==> src/rtl/midi_pkg.sv <==
// Shared MIDI constants, FSM encoding and byte-class record used by the
// CC receiver and the volume sender.
package midi_pkg;

  localparam logic [3:0] MIDI_NOTE_OFF    = 4'h8;
  localparam logic [3:0] MIDI_CC          = 4'hB;
  localparam logic [3:0] MIDI_PC          = 4'hC;
  localparam logic [3:0] MIDI_CHAN_PRESS  = 4'hD;

  localparam logic [6:0] MIDI_CC_VOLUME   = 7'd7;

  localparam logic [7:0] MIDI_RT_MIN      = 8'hF8;
  localparam logic [7:0] MIDI_SYSEX_START = 8'hF0;
  localparam logic [7:0] MIDI_SYSEX_END   = 8'hF7;

  typedef enum logic [1:0] {
    ST_NOSTAT = 2'd0,
    ST_D1     = 2'd1,
    ST_D2     = 2'd2
  } midi_state_t;

  typedef struct packed {
    logic       is_data;
    logic       is_chan_status;
    logic       is_syscom;
    logic       is_realtime;
    logic [1:0] data_count;
  } byte_class_t;

  // Program change and channel pressure carry one data byte; the rest carry two.
  function automatic logic [1:0] data_bytes_for(input logic [7:0] status);
    if (status[7:4] == MIDI_PC || status[7:4] == MIDI_CHAN_PRESS)
      return 2'd1;
    return 2'd2;
  endfunction

endpackage

==> src/rtl/midi_byte_classifier.sv <==
// Combinational decode of a received MIDI byte into its class and, for
// channel status bytes, the number of data bytes the message carries.
module midi_byte_classifier
  import midi_pkg::*;
(
  input  logic [7:0]  rx_byte,
  output byte_class_t cls
);

  // NOTE: every field gets a value on every path, so no latch is inferred.
  always_comb begin
    cls                = '0;
    cls.is_data        = ~rx_byte[7];
    cls.is_chan_status = rx_byte[7] && (rx_byte < MIDI_SYSEX_START);
    cls.is_syscom      = (rx_byte >= MIDI_SYSEX_START) && (rx_byte < MIDI_RT_MIN);
    cls.is_realtime    = (rx_byte >= MIDI_RT_MIN);
    if (cls.is_chan_status)
      cls.data_count = data_bytes_for(rx_byte);
  end

endmodule

==> src/rtl/midi_cc_receiver.sv <==
// MIDI receive parser: decodes Control Change messages with running status,
// transparent real-time bytes, a held volume register and an orphan counter.
module midi_cc_receiver
  import midi_pkg::*;
#(
  parameter logic [3:0] CHANNEL      = 4'd0,
  parameter logic [6:0] VOLUME_CC    = MIDI_CC_VOLUME,
  parameter logic [6:0] VOLUME_RESET = 7'd127
) (
  input  logic       clk,
  input  logic       rst,
  input  logic [7:0] rx_byte,
  input  logic       rx_valid,
  output logic       cc_valid,
  output logic [3:0] cc_channel,
  output logic [6:0] cc_number,
  output logic [6:0] cc_value,
  output logic [6:0] volume,
  output logic       volume_update,
  output logic [7:0] err_count
);

  byte_class_t cls;
  midi_state_t state;
  logic [7:0]  run_status;
  logic [1:0]  need;
  logic [6:0]  d1;
  logic        in_sysex;

  midi_byte_classifier u_classifier (
    .rx_byte (rx_byte),
    .cls     (cls)
  );

  // NOTE: all state uses non-blocking assignments so every branch sees the
  // pre-edge values, matching the register behaviour.
  always_ff @(posedge clk) begin
    if (!rst) begin
      state         <= ST_NOSTAT;
      run_status    <= '0;
      need          <= '0;
      d1            <= '0;
      in_sysex      <= 1'b0;
      cc_valid      <= 1'b0;
      cc_channel    <= '0;
      cc_number     <= '0;
      cc_value      <= '0;
      volume        <= VOLUME_RESET;
      volume_update <= 1'b0;
      err_count     <= '0;
    end else begin
      cc_valid      <= 1'b0;
      volume_update <= 1'b0;
      // Real-time bytes fall through untouched, even mid-message.
      if (rx_valid && !cls.is_realtime) begin
        if (cls.is_chan_status) begin
          run_status <= rx_byte;
          need       <= cls.data_count;
          in_sysex   <= 1'b0;
          state      <= ST_D1;
        end else if (cls.is_syscom) begin
          run_status <= '0;
          in_sysex   <= (rx_byte == MIDI_SYSEX_START);
          state      <= ST_NOSTAT;
        end else if (cls.is_data) begin
          case (state)
            ST_NOSTAT: begin
              if (!in_sysex && err_count != 8'hFF)
                err_count <= err_count + 8'd1;
            end
            ST_D1: begin
              // One-byte messages complete here and are not CCs.
              if (need != 2'd1) begin
                d1    <= rx_byte[6:0];
                state <= ST_D2;
              end
            end
            ST_D2: begin
              state <= ST_D1;
              if (run_status[7:4] == MIDI_CC) begin
                cc_valid   <= 1'b1;
                cc_channel <= run_status[3:0];
                cc_number  <= d1;
                cc_value   <= rx_byte[6:0];
                if (run_status[3:0] == CHANNEL && d1 == VOLUME_CC) begin
                  volume        <= rx_byte[6:0];
                  volume_update <= 1'b1;
                end
              end
            end
            default: state <= ST_NOSTAT;
          endcase
        end
      end
    end
  end

endmodule

==> config.mk <==
export PLATFORM = ihp-sg13g2
export DESIGN_NAME = midi_cc_receiver
export DESIGN_NICKNAME = d
export VERILOG_FILES = /design/src/rtl/midi_pkg.sv /design/src/rtl/midi_byte_classifier.sv /design/src/rtl/midi_cc_receiver.sv
export SDC_FILE = /design/constraint.sdc
export NUM_CORES = 1
export LEC_CHECK = 0
export ABC_AREA = 1
export BUFFER_PORTS_ARGS = -buffer_cell sg13g2_buf_2
export CORE_MARGIN = 20
export CORE_UTILIZATION = 35
export CTS_CLUSTER_DIAMETER = 30
export DETAILED_ROUTE_END_ITERATION = 8
export PLACE_DENSITY = 0.66
export SLEW_MARGIN = 10
export SYNTH_ARGS = -nofsm -noshare
export SYNTH_HDL_FRONTEND = slang
export SYNTH_HIERARCHICAL = 1
export SYNTH_SLANG_ARGS = --single-unit
==> constraint.sdc <==
create_clock -name clk -period 1.4 [get_ports clk]
set_input_delay 0 -clock clk [delete_from_list [all_inputs] [get_ports clk]]
set_output_delay 0 -clock clk [all_outputs]
set_load 0.01 [all_outputs]
==> ihp-sg13g2_excerpts/config.mk <==
# From ihp-sg13g2/config.mk (excerpt)
# A value set with ?= is a default, which the design's own settings replace.
export DONT_USE_CELLS += \
sg13g2_lgcp_1 \
sg13g2_sighold \
sg13g2_slgcp_1 \
sg13g2_dfrbp_2
export IO_PLACER_V ?= Metal2
export IO_PLACER_H ?= Metal3
export MIN_ROUTING_LAYER    ?= Metal2
export MAX_ROUTING_LAYER    ?= Metal5
==> ihp-sg13g2_excerpts/tech.lef <==
# From ihp-sg13g2/lef/sg13g2_tech.lef (excerpt)
LAYER Metal1
  TYPE ROUTING ;
  DIRECTION HORIZONTAL ;
  PITCH 0.42 ;
  WIDTH 0.16 ;
END Metal1
LAYER Metal2
  TYPE ROUTING ;
  DIRECTION VERTICAL ;
  PITCH 0.48 ;
  WIDTH 0.20 ;
END Metal2
LAYER Metal3
  TYPE ROUTING ;
  DIRECTION HORIZONTAL ;
  PITCH 0.42 ;
  WIDTH 0.20 ;
END Metal3
LAYER Metal4
  TYPE ROUTING ;
  DIRECTION VERTICAL ;
  PITCH 0.48 ;
  WIDTH 0.20 ;
END Metal4
LAYER Metal5
  TYPE ROUTING ;
  DIRECTION HORIZONTAL ;
  PITCH 0.42 ;
  WIDTH 0.20 ;
END Metal5
# From ihp-sg13g2/lef/sg13g2_stdcell.lef (excerpt)
SITE CoreSite
  CLASS CORE ;
  SIZE 0.48 BY 3.78 ;
END CoreSite
==> ihp-sg13g2_excerpts/setRC.tcl <==
# From ihp-sg13g2/setRC.tcl (excerpt)
# Resistance in kohm and capacitance in pF, per um of wire. Final timing uses extracted values instead.
set_layer_rc -layer Metal2 -resistance 2.53519E-03 -capacitance 1.69121E-04
set_layer_rc -layer Metal3 -resistance 1.54329E-03 -capacitance 1.82832E-04
set_layer_rc -layer Metal4 -resistance 6.31424E-04 -capacitance 1.66454E-04
set_layer_rc -layer Metal5 -resistance 6.84051E-04 -capacitance 8.57431E-05
set_wire_rc -signal -resistance 2.07259E-03 -capacitance 1.73072E-04
set_wire_rc -clock -resistance 2.48603E-03 -capacitance 1.44812E-04
==> ihp-sg13g2_excerpts/cells.lib <==
/* Parts of the Liberty data used for synthesis and timing (excerpt, values as in the source). It
   holds, for a selection of cell families, the type with the most total area after synthesis of the
   first run. It also covers part of the worst setup path after layout of the first run. Some of
   that path's arcs have their delay table, with only the index points near the path's slews and
   loads. Everything else is left out. */
/* ihp-sg13g2/lib/sg13g2_stdcell_typ_1p20V_25C.lib */
library (sg13g2_stdcell_typ_1p20V_25C) {
  delay_model : table_lookup;
  capacitive_load_unit (1,pf);
  leakage_power_unit : "1pW";
  time_unit : "1ns";
  voltage_unit : "1V";
  input_threshold_pct_fall : 50;
  input_threshold_pct_rise : 50;
  nom_temperature : 25;
  nom_voltage : 1.2;
  output_threshold_pct_fall : 50;
  output_threshold_pct_rise : 50;
  slew_lower_threshold_pct_fall : 20;
  slew_lower_threshold_pct_rise : 20;
  slew_upper_threshold_pct_fall : 80;
  slew_upper_threshold_pct_rise : 80;
  operating_conditions (sg13g2_stdcell_typ_1p20V_25C) {
    process : 1;
    temperature : 25;
    voltage : 1.2;
  }
  lu_table_template (TIMING_DELAY_7x7ds1) {
    variable_1 : input_net_transition;
    variable_2 : total_output_net_capacitance;
  }
  cell (sg13g2_a21oi_1) {
    area : 9.072;
    cell_leakage_power : 114.477;
    pin (Y) {
      direction : "output";
      function : "!((A1*A2)+B1)";
    }
    pin (A1) {
      direction : "input";
      capacitance : 0.00301392;
    }
    pin (A2) {
      direction : "input";
      capacitance : 0.00304949;
    }
    pin (B1) {
      direction : "input";
      capacitance : 0.00287829;
    }
  }
  cell (sg13g2_and2_1) {
    area : 9.072;
    pin (X) {
      direction : "output";
      function : "(A*B)";
      timing () {
        related_pin : "A";
        timing_sense : positive_unate;
        timing_type : combinational;
        cell_fall (TIMING_DELAY_7x7ds1) {
          index_1 ("0.0186, 0.0966");
          index_2 ("0.001, 0.0234, 0.039");
          values ( \
            "0.0563805, 0.112298, 0.147222", \
            "0.0899375, 0.147249, 0.182314" \
          );
        }
      }
    }
    pin (A) {
      direction : "input";
      capacitance : 0.00254256;
    }
    pin (B) {
      direction : "input";
      capacitance : 0.00253612;
    }
  }
  cell (sg13g2_buf_4) {
    area : 14.5152;
    pin (X) {
      direction : "output";
      function : "A";
      timing () {
        related_pin : "A";
        timing_sense : positive_unate;
        timing_type : combinational;
        cell_rise (TIMING_DELAY_7x7ds1) {
          index_1 ("0.0186, 0.0966");
          index_2 ("0.001, 0.0936");
          values ( \
            "0.0708627, 0.146472", \
            "0.112562, 0.189354" \
          );
        }
      }
    }
    pin (A) {
      direction : "input";
      capacitance : 0.00370215;
    }
  }
  cell (sg13g2_dfrbpq_1) {
    area : 48.9888;
    cell_leakage_power : 510.516;
    pin (Q) {
      direction : "output";
      function : "IQ";
    }
    pin (CLK) {
      direction : "input";
      capacitance : 0.00276968;
    }
    pin (D) {
      direction : "input";
      capacitance : 0.00141962;
    }
    pin (RESET_B) {
      direction : "input";
      capacitance : 0.00508666;
    }
    ff (IQ,IQN) {
      clear : "RESET_B'";
      clocked_on : "CLK";
      next_state : "D";
    }
  }
  cell (sg13g2_inv_2) {
    area : 7.2576;
    pin (Y) {
      direction : "output";
      function : "!(A)";
      timing () {
        related_pin : "A";
        timing_sense : negative_unate;
        timing_type : combinational;
        cell_rise (TIMING_DELAY_7x7ds1) {
          index_1 ("0.0186, 0.0966, 0.174");
          index_2 ("0.001, 0.0468");
          values ( \
            "0.0178818, 0.0843021", \
            "0.0336635, 0.126716", \
            "0.0413265, 0.160105" \
          );
        }
      }
    }
    pin (A) {
      direction : "input";
      capacitance : 0.00567488;
    }
  }
  cell (sg13g2_nand2_1) {
    area : 7.2576;
    cell_leakage_power : 81.2456;
    pin (Y) {
      direction : "output";
      function : "!(A*B)";
    }
    pin (A) {
      direction : "input";
      capacitance : 0.00288593;
    }
    pin (B) {
      direction : "input";
      capacitance : 0.00297812;
    }
  }
  cell (sg13g2_nand3_1) {
    area : 9.072;
    pin (Y) {
      direction : "output";
      function : "!(A*B*C)";
      timing () {
        related_pin : "A";
        timing_sense : negative_unate;
        timing_type : combinational;
        cell_fall (TIMING_DELAY_7x7ds1) {
          index_1 ("0.0186, 0.0966");
          index_2 ("0.001, 0.0234");
          values ( \
            "0.0439296, 0.180243", \
            "0.0694206, 0.217081" \
          );
        }
      }
    }
    pin (A) {
      direction : "input";
      capacitance : 0.00287977;
    }
    pin (B) {
      direction : "input";
      capacitance : 0.00300949;
    }
    pin (C) {
      direction : "input";
      capacitance : 0.00297917;
    }
  }
  cell (sg13g2_nor2_1) {
    area : 7.2576;
    cell_leakage_power : 82.9235;
    pin (Y) {
      direction : "output";
      function : "!(A+B)";
      timing () {
        related_pin : "B";
        timing_sense : negative_unate;
        timing_type : combinational;
        cell_fall (TIMING_DELAY_7x7ds1) {
          index_1 ("0.0186, 0.0966");
          index_2 ("0.001, 0.0234");
          values ( \
            "0.0219387, 0.0737406", \
            "0.0431965, 0.119781" \
          );
        }
      }
    }
    pin (A) {
      direction : "input";
      capacitance : 0.00304068;
    }
    pin (B) {
      direction : "input";
      capacitance : 0.00291906;
    }
  }
}
; ---- Word level (Yosys, flattened, before mapping)
; Index checks and enable logic that the tools add are counted.
[word_totals]
ff_bits = 55
output_inout_bits = 35
[op_classes]
n_bitwise = 7
n_eq_ne = 12
magnitude_cmp = 4
add_sub_neg = 1
muxes = 15
reduce_logical = 20
[op_table]
columns = op, n
row1 = $reduce_and A6 Y1, 3
row2 = $ge A8 B8 Y1 const B, 2
row3 = $lt A8 B8 Y1 const B, 2
row4 = $mux W8, 2
row5 = $eq A4 B4 Y1 const B, 3
row6 = $mux W2, 6
row7 = $add A8 B1 Y8 const B, 1
row8 = $eq A8 B8 Y1 const B, 1
row9 = $ne A8 B8 Y1 const B, 1
row10 = $eq A7 B3 Y1 const B, 1
row11 = $not A1 Y1, 7
row12 = $reduce_and A7 Y1, 1
row13 = $reduce_or A7 Y1, 1
row14 = $mux W1, 6
row15 = $pmux W2 S3, 1
row16 = $reduce_or A6 Y1, 1
row17 = $logic_and A1 B1 Y1, 5
row18 = $logic_not A4 Y1, 1
row19 = $ne A4 B4 Y1 const B, 1
row20 = $reduce_and A2 Y1, 2
row21 = $reduce_and A4 Y1, 1
row22 = $ne A3 B1 Y1 const B, 1
row23 = $ne A3 B3 Y1 const B, 1
row24 = $eq A2 B1 Y1 const B, 1
row25 = 6 further kinds, 7

; ---- Longest topological paths before layout
; Gate-level depths: netlist of the first run.
[logic_depth]
ltp_word = 6
depth_mapped = 12

; ---- By module
; The synthesis of the first run kept the hierarchy.
[by_module_without_submodules]
columns = module, cells_per_inst, area_per_inst_um2, instances
row1 = midi_cc_receiver, 291, 4602.8, 1
row2 = midi_byte_classifier, 10, 87.1, 1

; ---- Worst setup path after synthesis of the first run
; Ideal clock, no wire load.
[synth_timing]
path_type = register to register
startpoint = register err_count[0]
endpoint = register err_count[4]
slack_ns = 0.401
arrival_time_ns = 0.879
required_time_ns = 1.280
stages_incl_launch_ff = 7
n_path_buf = 0
cell_sequence = dfrbpq_1 -> nand2_2 -> nor3_2 -> nand4_1 -> nand3_1 -> nand2_1 -> nor2_1
[synth_via]
elab_chain_len = 3
word_cells_on_any_way = 4
classes_between = add/sub (1) / eq/ne (1) / reduce/logical (2)
[synth_lines]
columns = item, line_no
row1 = "start, declared", midi_cc_receiver.sv:20  ; output logic [7:0] err_count
row2 = "start signal, assigned", midi_cc_receiver.sv:69  ; err_count <= err_count + 8'd1;
row3 = branches (longest 3 deep; another with $add A8 B1 Y8), -
; Several ways; the timed one is not identified.
; A chain may end at the register's enable or synchronous reset.

; ---- Use of the excerpt's cells after synthesis of the first run
[synth_cell_usage]
columns = cell, n, total_area_um2
row1 = dfrbpq_1, 55, 2694.4
row2 = nor2_1, 55, 399.2
row3 = nand2_1, 31, 225.0
row4 = a21oi_1, 22, 199.6
row5 = nand3_1, 19, 172.4
row6 = and2_1, 2, 18.1
row7 = inv_2, 2, 14.5
row8 = types not in the excerpt (17), 115, 966.8
row9 = total, 301, 4689.9

; ---- Cell delays on the worst setup path of the routed design of the first run
; Extracted parasitics: loads include the wires, and delays are computed at the effective capacitance, not at the whole load.
[layout_launch]
path_type = input to register
port_arrival_ns = 0.0000
[layout_arcs]
columns = cell, pins, edges, input_wire_delay_ns, input_slew_ns, fanout, load_pF, arc_delay_ns, out_arrival_ns
row1 = dlygate4sd3_1, A to X, fall to fall, 0.0000, 0.0000, 1, 0.0040, 0.3593, 0.3593
row2 = buf_2, A to X, fall to fall, 0.0000, 0.0398, 4, 0.0235, 0.1011, 0.4604
row3 = nand2_2, A to Y, fall to rise, 0.0005, 0.0481, 3, 0.0166, 0.0531, 0.5140
row4 = nor2_2, A to Y, rise to fall, 0.0002, 0.0523, 3, 0.0151, 0.0559, 0.5700
row5 = and2_1, A to X, fall to fall, 0.0003, 0.0393, 1, 0.0066, 0.0793, 0.6496
row6 = inv_2, A to Y, fall to rise, 0.0001, 0.0309, 3, 0.0136, 0.0398, 0.6894
row7 = nand3_1, A to Y, rise to fall, 0.0002, 0.0358, 2, 0.0124, 0.1199, 0.8095
row8 = inv_2, A to Y, fall to rise, 0.0001, 0.1229, 3, 0.0122, 0.0612, 0.8708
row9 = nand3b_1, B to Y, rise to fall, 0.0001, 0.0483, 1, 0.0068, 0.1019, 0.9728
row10 = nor2b_2, A to Y, fall to rise, 0.0000, 0.0834, 2, 0.0131, 0.0871, 1.0600
row11 = buf_4, A to X, rise to rise, 0.0001, 0.0787, 8, 0.0333, 0.1295, 1.1896
row12 = buf_4, A to X, rise to rise, 0.0003, 0.0500, 8, 0.0355, 0.1156, 1.3055
row13 = nor2_1, B to Y, rise to fall, 0.0008, 0.0511, 1, 0.0036, 0.0379, 1.3442
row14 = nor3_1, B to Y, fall to rise, 0.0000, 0.0260, 1, 0.0027, 0.0892, 1.4334
[layout_path_end]
arrival_time_ns = 1.4335
required_time_ns = 1.5061
slack_ns = 0.0726

==> flow_summary_export.csv, run 1 <==
group,metric,value,unit
global_routing,grt_max_degree,9,
clocking,clkTransAtPathRegs,50,ps
floorplanning,start_util,37.1,%
clocking,cts_buffers,9,
cells_and_area,nNetsFinal,443,
sta,timing.final.ws_setup,72.6,ps
floorplanning,ios,46,
logic_synthesis,synth-compound-area-share,8.23,%
place,port_buffers,45,
power_and_ir_drop,leakage,438,nW
place,dp_hpwl,7.02,mm
global_routing,grt_pass1_vias,2307,
logic_synthesis,yosysWarnings,4,
logic_synthesis,yosysTopAreaCell,"dfrbpq_1",
clocking,clk_latency,250,ps
sta,hold_viol,0,
floorplanning,die_height,156,µm
critical_path,cp-end-kind,"flop",
cells_and_area,diodes,0,
clocking,cts_sinks,55,
sta,skew,12.1,ps
route,num_vias,2212,
logic_synthesis,yosysTopAreaCellShare,57.5,%
logic_synthesis,synthMuxAreaShare,0,%
global_routing,grt_pass1_wl,14.2,mm
critical_path,cpMaxStageDelayCell,"dlygate4sd3_1",
route,drt_pass1_iterations,6,
cells_and_area,area_delta_synth_final,25.5,%
logic_synthesis,yosys_register_bits,55,
power_and_ir_drop,seqPwrFrac,74.6,%
sta,slew-limit-headroom,93.1,%
power_and_ir_drop,p_total,2.85,mW
sta,layout_min_cycle_time,1330,ps
sta,maxSlewViolCount,0,
logic_synthesis,synth_comb_area_leader,"simple AND/OR/NAND/NOR gates",
route,ant_nets,0,
place,dp_slack,77.6,ps
sta,max_freq,753,MHz
route,wl_per_cell,21.0,µm
sta,setup_viol,0,
power_and_ir_drop,p_comb_share,5.1,%
sta,worst_pin_slew,173,ps
route,post-route-drc-count,0,
clocking,root_buffer,"buf_4",
logic_synthesis,synthSimpleGateAreaFrac,28.0,%
power_and_ir_drop,p_clk_share,20.3,%
global_routing,grt_usage,5.20,%
critical_path,max_stage_delay,360,ps
logic_synthesis,synth_flop_cell,"dfrbpq_1",
power_and_ir_drop,peakVddDrop,4.89,mV
worst_hold_path,hp-class,"in2reg",
power_and_ir_drop,p_sw_share,15.5,%
critical_path,required,1510,ps
flow_run,maxCapViolCount,0,
clocking,htree_levels,3,
cells_and_area,drive_gt1_share,17.9,%
logic_synthesis,synth_area_leaders,"dfrbpq_1 (57%), nor2_1 (8.5%), nand2_1 (4.8%)",
critical_path,crit_arrival,1430,ps
sta,post-route-period-util,94.8,%
logic_synthesis,syn-cell-area,0.00469,mm²
outcome,outcome,"complete, no violations",
global_routing,grt-ovfl-total,0,
logic_synthesis,synth.avg_cell_area,15.6,µm²
critical_path,worstSetupPathType,"in2reg",
cells_and_area,utilization,46.6,%
global_routing,antenna_found_initial,0,
place,globalplace.congestion,0.492,
floorplanning,core,0.0126,mm²
critical_path,worst-path-max-fanout,8,
power_and_ir_drop,p_switching,0.442,mW
power_and_ir_drop,cell_internal_pwr,2.41,mW
critical_path,path_cells,"dlygate4sd3_1 -> buf_2 -> nand2_2 -> nor2_2 -> and2_1 -> inv_2 -> nand3_1 -> inv_2 -> nand3b_1 -> nor2b_2 -> buf_4 -> buf_4 -> nor2_1 -> nor3_1",
floorplanning,row_count,29,
route,drtIter0Drc,74,
power_and_ir_drop,power_density,485,mW/mm²
floorplanning,die_area,0.0243,mm²
critical_path,critPathLaunchType,"primary input",
floorplanning,nWellTaps,0,
logic_synthesis,yosysUniqueCellTypes,24,
logic_synthesis,ys_seq_area_share,57.5,%
clocking,clockBufferDepth,2,
route,wirelength,9.05,mm
route,drt-vias-per-instance,5.13,
floorplanning,die_w,156,µm
sta,drv_fanout,0,
logic_synthesis,synthCells,301,
logic_synthesis,synth_xor_xnor_area_share,0,%
clocking,cts_tree,"done",
-- power by group through the flow --
stage / clock (mW) / sequential (mW) / combinational, mW
2_1_floorplan: 0 / 2.16 / 0.0802
3_3_place_gp: 0 / 2.16 / 0.124
3_5_place_dp: 0 / 2.16 / 0.126
4_1_cts: 0.599 / 2.13 / 0.137
5_1_grt: 0.658 / 2.13 / 0.164
6_report: 0.579 / 2.13 / 0.145
-- stage by stage --
step | hold WS (ps) | TNS (ps) | area, µm² | std cells
5_1_grt | 0.647 | -46.4 | 5880 | 431
4_1_cts | 0.633 | 0 | 5810 | 428
3_3_place_gp | 209 | 0 | 5580 | 412
3_5_place_dp | 212 | 0 | 5580 | 412
2_1_floorplan | 103 | 0 | 5080 | 355
6_report | 12.6 | 0 | 5880 | 431
-- registers in the layout (all words and copies together), names as in the netlist --
signal         cells
volume_update      1
volume             7
cc_channel         4
in_sysex           1
cc_number          7
need               2
run_status         8
d1                 7
state              2
err_count          8
cc_valid           1
cc_value           7
-- cells in the mapped netlist (all sizes together) (2+ instances only) --
cell and instances:
nor3 26, and2 2, a21oi 22, o21ai 11
a22oi 8, dfrbpq 55, nor2 57, nand2 36
inv 34, nand3 19, nor2b 10, buf 13
nand4 3
-- worst max-delay path: cells and delay by family --
| kind | cells | cell delay, ps |
|---|---|---|
| buffers and inverters | 6 | 810 |
| AND/OR/NAND/NOR | 8 | 630 |
-- cell families after synthesis --
kind of cell           Yosys count
AOI/OAI and AO/OA               41
buffers and inverters           47
DFF                             55
other                            1
and+or+nand+nor                157
-- path summary, 6_finish.rpt --
path | start | to | slack, ps | depth (start not counted)
worst max-delay path | rx_byte[7] | cc_number[2] | 70 | 14
worst min-delay path | rx_byte[4] | in_sysex | 10 | 3
worst max register to register | state[0] | cc_value[5] | 300 | 8
worst min register to register | d1[1] | d1[1] | 310 | 2
-- layer usage --
metal	up-vias	wire length [µm]	global-route usage, %
Metal5	-	0	0
Metal4	0	202	0.0191
Metal3	32	4050	8.17
Metal2	952	4800	13.2
Metal1	1228	-	-
-- what timing repair did --
| item | 4_1_cts | 5_1_grt |
|---|---|---|
| setup buffers | 0 | 2 |
| endpoints found under the hold margin | 12 | 1 |
| endpoints found under the setup margin | 0 | 26 |
| hold buffers | 6 | 1 |
| resized for setup | 0 | 9 |
-- final cells by class --
type	count	area (µm²)
fillers	805	6740
flip-flops and latches	55	2690
multi-input cells	198	1700
repair buffers	79	760
tie cells	55	399
inverters	34	191
clock buffers	9	131
clock inverters	1	5.44
-- placed cells by master, fill, tap and decap left out, types with 2 or more instances in the layout --
| master | n |
|---|---|
| a21oi_1 | 22 |
| and2_1 | 2 |
| nand2_1 | 31 |
| dfrbpq_1 | 55 |
| inv_1 | 32 |
| buf_4 | 11 |
| nor3_2 | 2 |
| nor2_1 | 54 |
| nand2_2 | 5 |
| nor2b_1 | 9 |
| nor2_2 | 3 |
| buf_1 | 18 |
| dlygate4sd3_1 | 7 |
| buf_2 | 51 |
| inv_2 | 3 |
| tiehi | 55 |
| a22oi_1 | 8 |
| o21ai_1 | 11 |
| nor3_1 | 24 |
| nand4_1 | 3 |
| nand3_1 | 19 |
No activity file was read; power rests on OpenSTA's default activity.
==> run 2: changes to the inputs <==
--- a/config.mk
+++ b/config.mk
@@ -7,11 +7,13 @@
 export LEC_CHECK = 0
 export ABC_AREA = 1
 export BUFFER_PORTS_ARGS = -buffer_cell sg13g2_buf_2
+export CELL_PAD_IN_SITES_DETAIL_PLACEMENT = 1
+export CELL_PAD_IN_SITES_GLOBAL_PLACEMENT = 1
 export CORE_MARGIN = 20
 export CORE_UTILIZATION = 35
 export CTS_CLUSTER_DIAMETER = 30
 export DETAILED_ROUTE_END_ITERATION = 8
-export PLACE_DENSITY = 0.66
+export PLACE_DENSITY = 0.78
 export SLEW_MARGIN = 10
 export SYNTH_ARGS = -nofsm -noshare
 export SYNTH_HDL_FRONTEND = slang
==> run 2 against run 1 <==
Net effect:
- clock power about the same
- cell count decreased by 0.23%
- clock-buffer cell count unchanged
- wire length increased by 8.6%
- global-route usage increased by 0.53 points
- utilization decreased by 0.45 points
- setup slack improved by 62 ps
- first-iteration DRC count increased by 16%
- register-to-register slack got worse by 170 ps
- critical path type is now reg2reg
==> flow_summary_export.csv, run 2 (synthesis results as in run 1) <==
group,metric,value,unit
outcome,outcome,"complete, no violations",
clocking,cts_setup_buffers,0,
route,wl_per_cell,22.9,µm
clocking,clkTransAtPathRegs,50,ps
worst_hold_path,hold_path_end,"cc_value[2]",
critical_path,cpMaxStageDelayCell,"nand4_1",
critical_path,worstSetupPathType,"reg2reg",
global_routing,antenna_found_initial,0,
floorplanning,die_area,0.0243,mm²
floorplanning,nWellTaps,0,
power_and_ir_drop,p_sw_share,15.5,%
cells_and_area,nNetsFinal,442,
cells_and_area,layout_common_cells,"nor2_1 (55), dfrbpq_1 (55), tiehi (55)",
clocking,root_buffer,"buf_4",
route,drt-vias-per-instance,5.09,
critical_path,cp-end-kind,"flop",
route,drtIter0Drc,86,
route,drt_pass1_iterations,4,
sta,maxSlewViolCount,0,
clocking,clk_latency,240,ps
global_routing,grt-ovfl-total,0,
cells_and_area,multi_input_area,0.00170,mm²
route,num_vias,2188,
worst_hold_path,worstHoldPathCells,3,
worst_hold_path,hp-class,"in2reg",
global_routing,grt_usage,5.74,%
critical_path,ff2ff_path_depth,6,
global_routing,use_metal2,15.2,%
sta,finalSetupTns,0,ps
critical_path,r2r_slack,130,ps
cells_and_area,area_delta_synth_final,24.3,%
sta,drv_fanout,0,
critical_path,crit_arrival,1380,ps
critical_path,critPathLaunchType,"flop",
clocking,cts_sinks,55,
floorplanning,die_height,156,µm
worst_hold_path,hp-start,"rx_byte[2]",
clocking,htree_levels,3,
cells_and_area,diodes,0,
power_and_ir_drop,peakVddDrop,7.66,mV
floorplanning,start_util,37.1,%
sta,worst_pin_slew,369,ps
critical_path,max_stage_delay,360,ps
floorplanning,core,0.0126,mm²
power_and_ir_drop,power_density,489,mW/mm²
critical_path,required,1510,ps
floorplanning,row_count,29,
cells_and_area,reg_top3,"err_count (8), run_status (8)",
route,ant_nets,0,
critical_path,path_cells,"nand2_2 -> nor3_2 -> nand4_1 -> nand3_1 -> nand2_1 -> nor2_1",
critical_path,r2r_end,"err_count[4]",
sta,rsz0062_at_grt,"no",
place,globalplace.congestion,0.483,
clocking,ctsHoldBuffers,4,
power_and_ir_drop,seqPwrFrac,74.7,%
sta,skew,5.56,ps
power_and_ir_drop,leakage,399,nW
critical_path,critPathTopFamily,"simple AND/OR/NAND/NOR gates",
place,port_buffers,45,
critical_path,r2r_start,"err_count[0]",
sta,post-route-period-util,90.4,%
sta,whs,5.07,ps
clocking,ctsResizeCount,0,
clocking,cts_tree,"done",
global_routing,grtUsagemetal4,0,%
flow_run,maxCapViolCount,0,
cells_and_area,fillers,943,
power_and_ir_drop,p_clk_share,20.2,%
route,post-route-drc-count,0,
sta,layout_min_cycle_time,1270,ps
power_and_ir_drop,p_comb_share,5.0,%
cells_and_area,regArea,0.00269,mm²
place,dp_hpwl,7.85,mm
clocking,cts_buffers,9,
global_routing,gr-usage-metal3,8.57,%
sta,max_freq,790,MHz
floorplanning,die_w,156,µm
global_routing,grt_pass1_wl,15.5,mm
sta,setup_viol,0,
clocking,clockBufferDepth,2,
power_and_ir_drop,cell_internal_pwr,2.41,mW
global_routing,busiest_layer,"Metal2",
power_and_ir_drop,p_switching,0.442,mW
global_routing,grt_pass1_vias,2475,
sta,slew-limit-headroom,85.3,%
floorplanning,ios,46,
global_routing,grt_max_degree,9,
cells_and_area,drive_gt1_share,15.6,%
route,wirelength,9.83,mm
critical_path,crit_buf_inv,0,
critical_path,worst-path-max-fanout,7,
sta,hold_viol,0,
## run 2: cell count changes in the layout (fill, tap and decap cells not counted)
cell,change
buf_2,-6
inv_1,+1
buf_4,-1
buf_1,+8
nor2_1,+1
nor2_2,-1
inv_2,-1
dlygate4sd3_1,-1
buf_8,-1
## run 2: worst max path at each step
stage	start	endpoint	slack, ps	cells after the start
floorplan	err_count[0]	err_count[4]	400	6
global placement	rx_byte[5]	cc_number[4]	130	9
detailed placement	rx_byte[5]	cc_number[4]	60	9
CTS	err_count[0]	err_count[4]	120	6
global route	err_count[0]	err_count[4]	20	6
finish	err_count[0]	err_count[4]	130	6
## run 2: per-layer routing
metal | routed length [µm] | share of wire [%]
Metal2 | 5710 | 58
Metal3 | 4080 | 42
Metal4 | 34 | 0.35
Metal5 | 0 | 0
## run 2: worst min-delay path: cells and delay by family
kind | cells | cell delay [ps]
AO/OA/AOI/OAI | 1 | 60
buffers and inverters | 1 | 90
AND/OR/NAND/NOR | 1 | 50
## run 2: power groups by stage
stage               Sequential [mW]  Combinational [mW]  Clock, mW
detailed placement             2.16               0.130          0
global placement               2.16               0.126          0
global route                   2.13               0.162      0.641
floorplan                      2.16              0.0802          0
finish                         2.13               0.143      0.576
CTS                            2.13               0.138      0.602
## run 2: final cells by class
| class | instances | share of cell area [%] |
|---|---|---|
| clock buffers | 9 | 2.24 |
| clock inverters | 1 | 0.0934 |
| inverters | 34 | 3.24 |
| multi-input cells | 198 | 29.2 |
| flip-flops and latches | 55 | 46.2 |
| tie cells | 55 | 6.85 |
| repair buffers | 78 | 12.2 |
## run 2: per-stage QoR
| step | worst slack (ps) | power (mW) | instances | util [%] | cell area [µm²] |
|---|---|---|---|---|---|
| after floorplan | 401 | 2.24 | 355 | - | 5080 |
| after global placement | 130 | 2.28 | 414 | 44.3 | 5590 |
| after detailed placement | 64.4 | 2.29 | 414 | 44.3 | 5590 |
| after CTS | 117 | 2.87 | 428 | 45.9 | 5800 |
| after global routing | 20.0 | 2.93 | 430 | 46.1 | 5830 |
| final | 135 | 2.85 | 430 | 46.1 | 5830 |
==> run 3: changes to the inputs <==
==> constraint.sdc (replaced) <==
create_clock -name clk -period 1.24 [get_ports clk]
set_input_delay 0 -clock clk [delete_from_list [all_inputs] [get_ports clk]]
set_output_delay 0 -clock clk [all_outputs]
set_load 0.01 [all_outputs]
==> run 3 against run 2 <==
Net effect:
- hold slack better by 4.6 ps
- critical path depth is 2 higher
- non-clock buffer count up 4
- register-to-register slack about the same
- maximum frequency rose by 16%
- clock-buffer cell count unchanged
- sequential cell count is the same
- wire length shrank 0.52%
- setup slack better by 10 ps
- clock skew grew 1.5 ps
- critical path type unchanged
- highest routed layer unchanged
==> flow_summary_export.csv, run 3 (synthesis results as in run 1) <==
group,metric,value,unit
route,post-route-drc-count,0,
critical_path,required,1350,ps
place,place_area,0.00566,mm²
cells_and_area,diodes,0,
route,num_vias,2211,
route,drt-vias-per-instance,5.09,
cells_and_area,drive_gt1_share,17.3,%
power_and_ir_drop,p_switching,0.500,mW
place,port_buffers,45,
global_routing,antenna_found_initial,0,
power_and_ir_drop,leakage,399,nW
clocking,cts_sinks,55,
floorplanning,die_w,156,µm
clocking,cts_tree,"done",
power_and_ir_drop,p_comb_share,5.1,%
power_and_ir_drop,seqPwrFrac,74.7,%
global_routing,grt_pass1_wl,15.6,mm
cells_and_area,fillers,930,
outcome,outcome,"complete, no violations",
floorplanning,core,0.0126,mm²
flow_run,maxCapViolCount,0,
floorplanning,start_util,37.1,%
route,ant_nets,0,
clocking,clockBufferDepth,2,
critical_path,worst-path-max-fanout,8,
floorplanning,row_count,29,
power_and_ir_drop,p_sw_share,15.5,%
cells_and_area,design_area,0.00589,mm²
power_and_ir_drop,cell_internal_pwr,2.72,mW
floorplanning,nWellTaps,0,
sta,hold_viol,0,
cells_and_area,regArea,0.00269,mm²
route,drtIter0Drc,74,
cells_and_area,reg_top3,"err_count (8), run_status (8)",
cells_and_area,utilization,46.6,%
global_routing,grt-ovfl-total,0,
floorplanning,die_height,156,µm
critical_path,cp-end-kind,"flop",
place,globalplace.congestion,0.484,
sta,setup_viol,0,
sta,skew,7.11,ps
floorplanning,die_area,0.0243,mm²
cells_and_area,layout_common_cells,"nor2_1 (55), dfrbpq_1 (55), tiehi (55)",
cells_and_area,nNetsFinal,446,
sta,maxSlewViolCount,0,
critical_path,worstSetupPathType,"reg2reg",
sta,slew-limit-headroom,89.8,%
power_and_ir_drop,peakVddDrop,5.83,mV
clocking,cts_buffers,9,
sta,worst_pin_slew,257,ps
clocking,clk_latency,240,ps
sta,layout_min_cycle_time,1100,ps
sta,post-route-period-util,88.3,%
route,wl_per_cell,22.5,µm
critical_path,crit_arrival,1210,ps
worst_hold_path,hp-class,"in2reg",
global_routing,grt_max_degree,9,
clocking,root_buffer,"buf_4",
global_routing,grt_pass1_vias,2433,
cells_and_area,area_delta_synth_final,25.5,%
place,dp_hpwl,7.79,mm
critical_path,critPathLaunchType,"flop",
power_and_ir_drop,power_density,547,mW/mm²
floorplanning,ios,46,
clocking,clkTransAtPathRegs,50,ps
route,drt_pass1_iterations,4,
global_routing,grt_usage,5.75,%
sta,max_freq,913,MHz
power_and_ir_drop,p_clk_share,20.2,%
clocking,cts_setup_buffers,0,
cells_and_area,multi_input_area,0.00170,mm²
route,wirelength,9.78,mm
clocking,htree_levels,3,
sta,drv_fanout,0,
-- run 3: changes by cell type in the layout (fill, tap and decap cells not counted) --
cell,previous run,this run
buf_2,45,50
dlygate4sd3_1,6,5
buf_4,10,12
buf_8,0,1
buf_1,26,23
-- run 3: area by class of cell --
class	instances	area share, %
Multi-Input combinational cell	198	28.9
Sequential cell	55	45.8
Inverter	34	3.20
Timing Repair Buffer	82	13.1
Clock inverter	1	0.0924
Clock buffer	9	2.22
Tie cell	55	6.78
-- run 3: per-layer routing --
metal | share of wire [%] | routed length, µm | global-route usage (%) | vias to the layer above
Metal1 | - | - | - | 1231
Metal2 | 57 | 5600 | 15.1 | 966
Metal3 | 42 | 4120 | 8.66 | 14
Metal4 | 0.66 | 65 | 0 | 0
Metal5 | 0 | 0 | 0 | -
-- run 3: final timing paths --
kind / startpoint / endpoint / slack [ps] / depth (start not counted)
worst max-delay path: state[0] / cc_value[0] / 140 / 8
worst min-delay path: rx_byte[7] / run_status[7] / 10 / 3
worst max register to register: state[0] / cc_value[0] / 140 / 8
worst min register to register: d1[5] / d1[5] / 310 / 2
-- run 3: power groups by stage --
| stage | sequential [mW] | combinational [mW] | clock, mW |
|---|---|---|---|
| after global routing | 2.40 | 0.188 | 0.727 |
| after floorplan | 2.43 | 0.0906 | 0 |
| after global placement | 2.44 | 0.150 | 0 |
| after CTS | 2.40 | 0.164 | 0.672 |
| after detailed placement | 2.44 | 0.154 | 0 |
| final | 2.40 | 0.166 | 0.650 |
-- run 3: stage by stage --
step / setup TNS (ps) / worst slack (ps) / hold WS (ps) / power, mW / instances
final: 0 / 145 / 9.66 / 3.22 / 434
after detailed placement: 0 / 28.8 / 201 / 2.59 / 419
after global placement: 0 / 82.4 / 195 / 2.59 / 419
after global routing: -3.41 / -3.41 / 19.5 / 3.32 / 434
after floorplan: 0 / 241 / 103 / 2.52 / 355
after CTS: 0 / 127 / 7.53 / 3.24 / 434
-- run 3: what timing repair did --
action,in CTS,in global routing
hold buffers,5,0
endpoints found under the setup margin,0,2
hold endpoints to repair,7,0
resized for setup,0,1
-- run 3: critical path: stages (launching register included) --
cell,delay [ps]
dfrbpq_1,180
inv_1,70
nand2_1,90
nand3b_1,140
nor2b_2,100
buf_1,110
buf_4,120
nor2_1,40
nor3_1,100
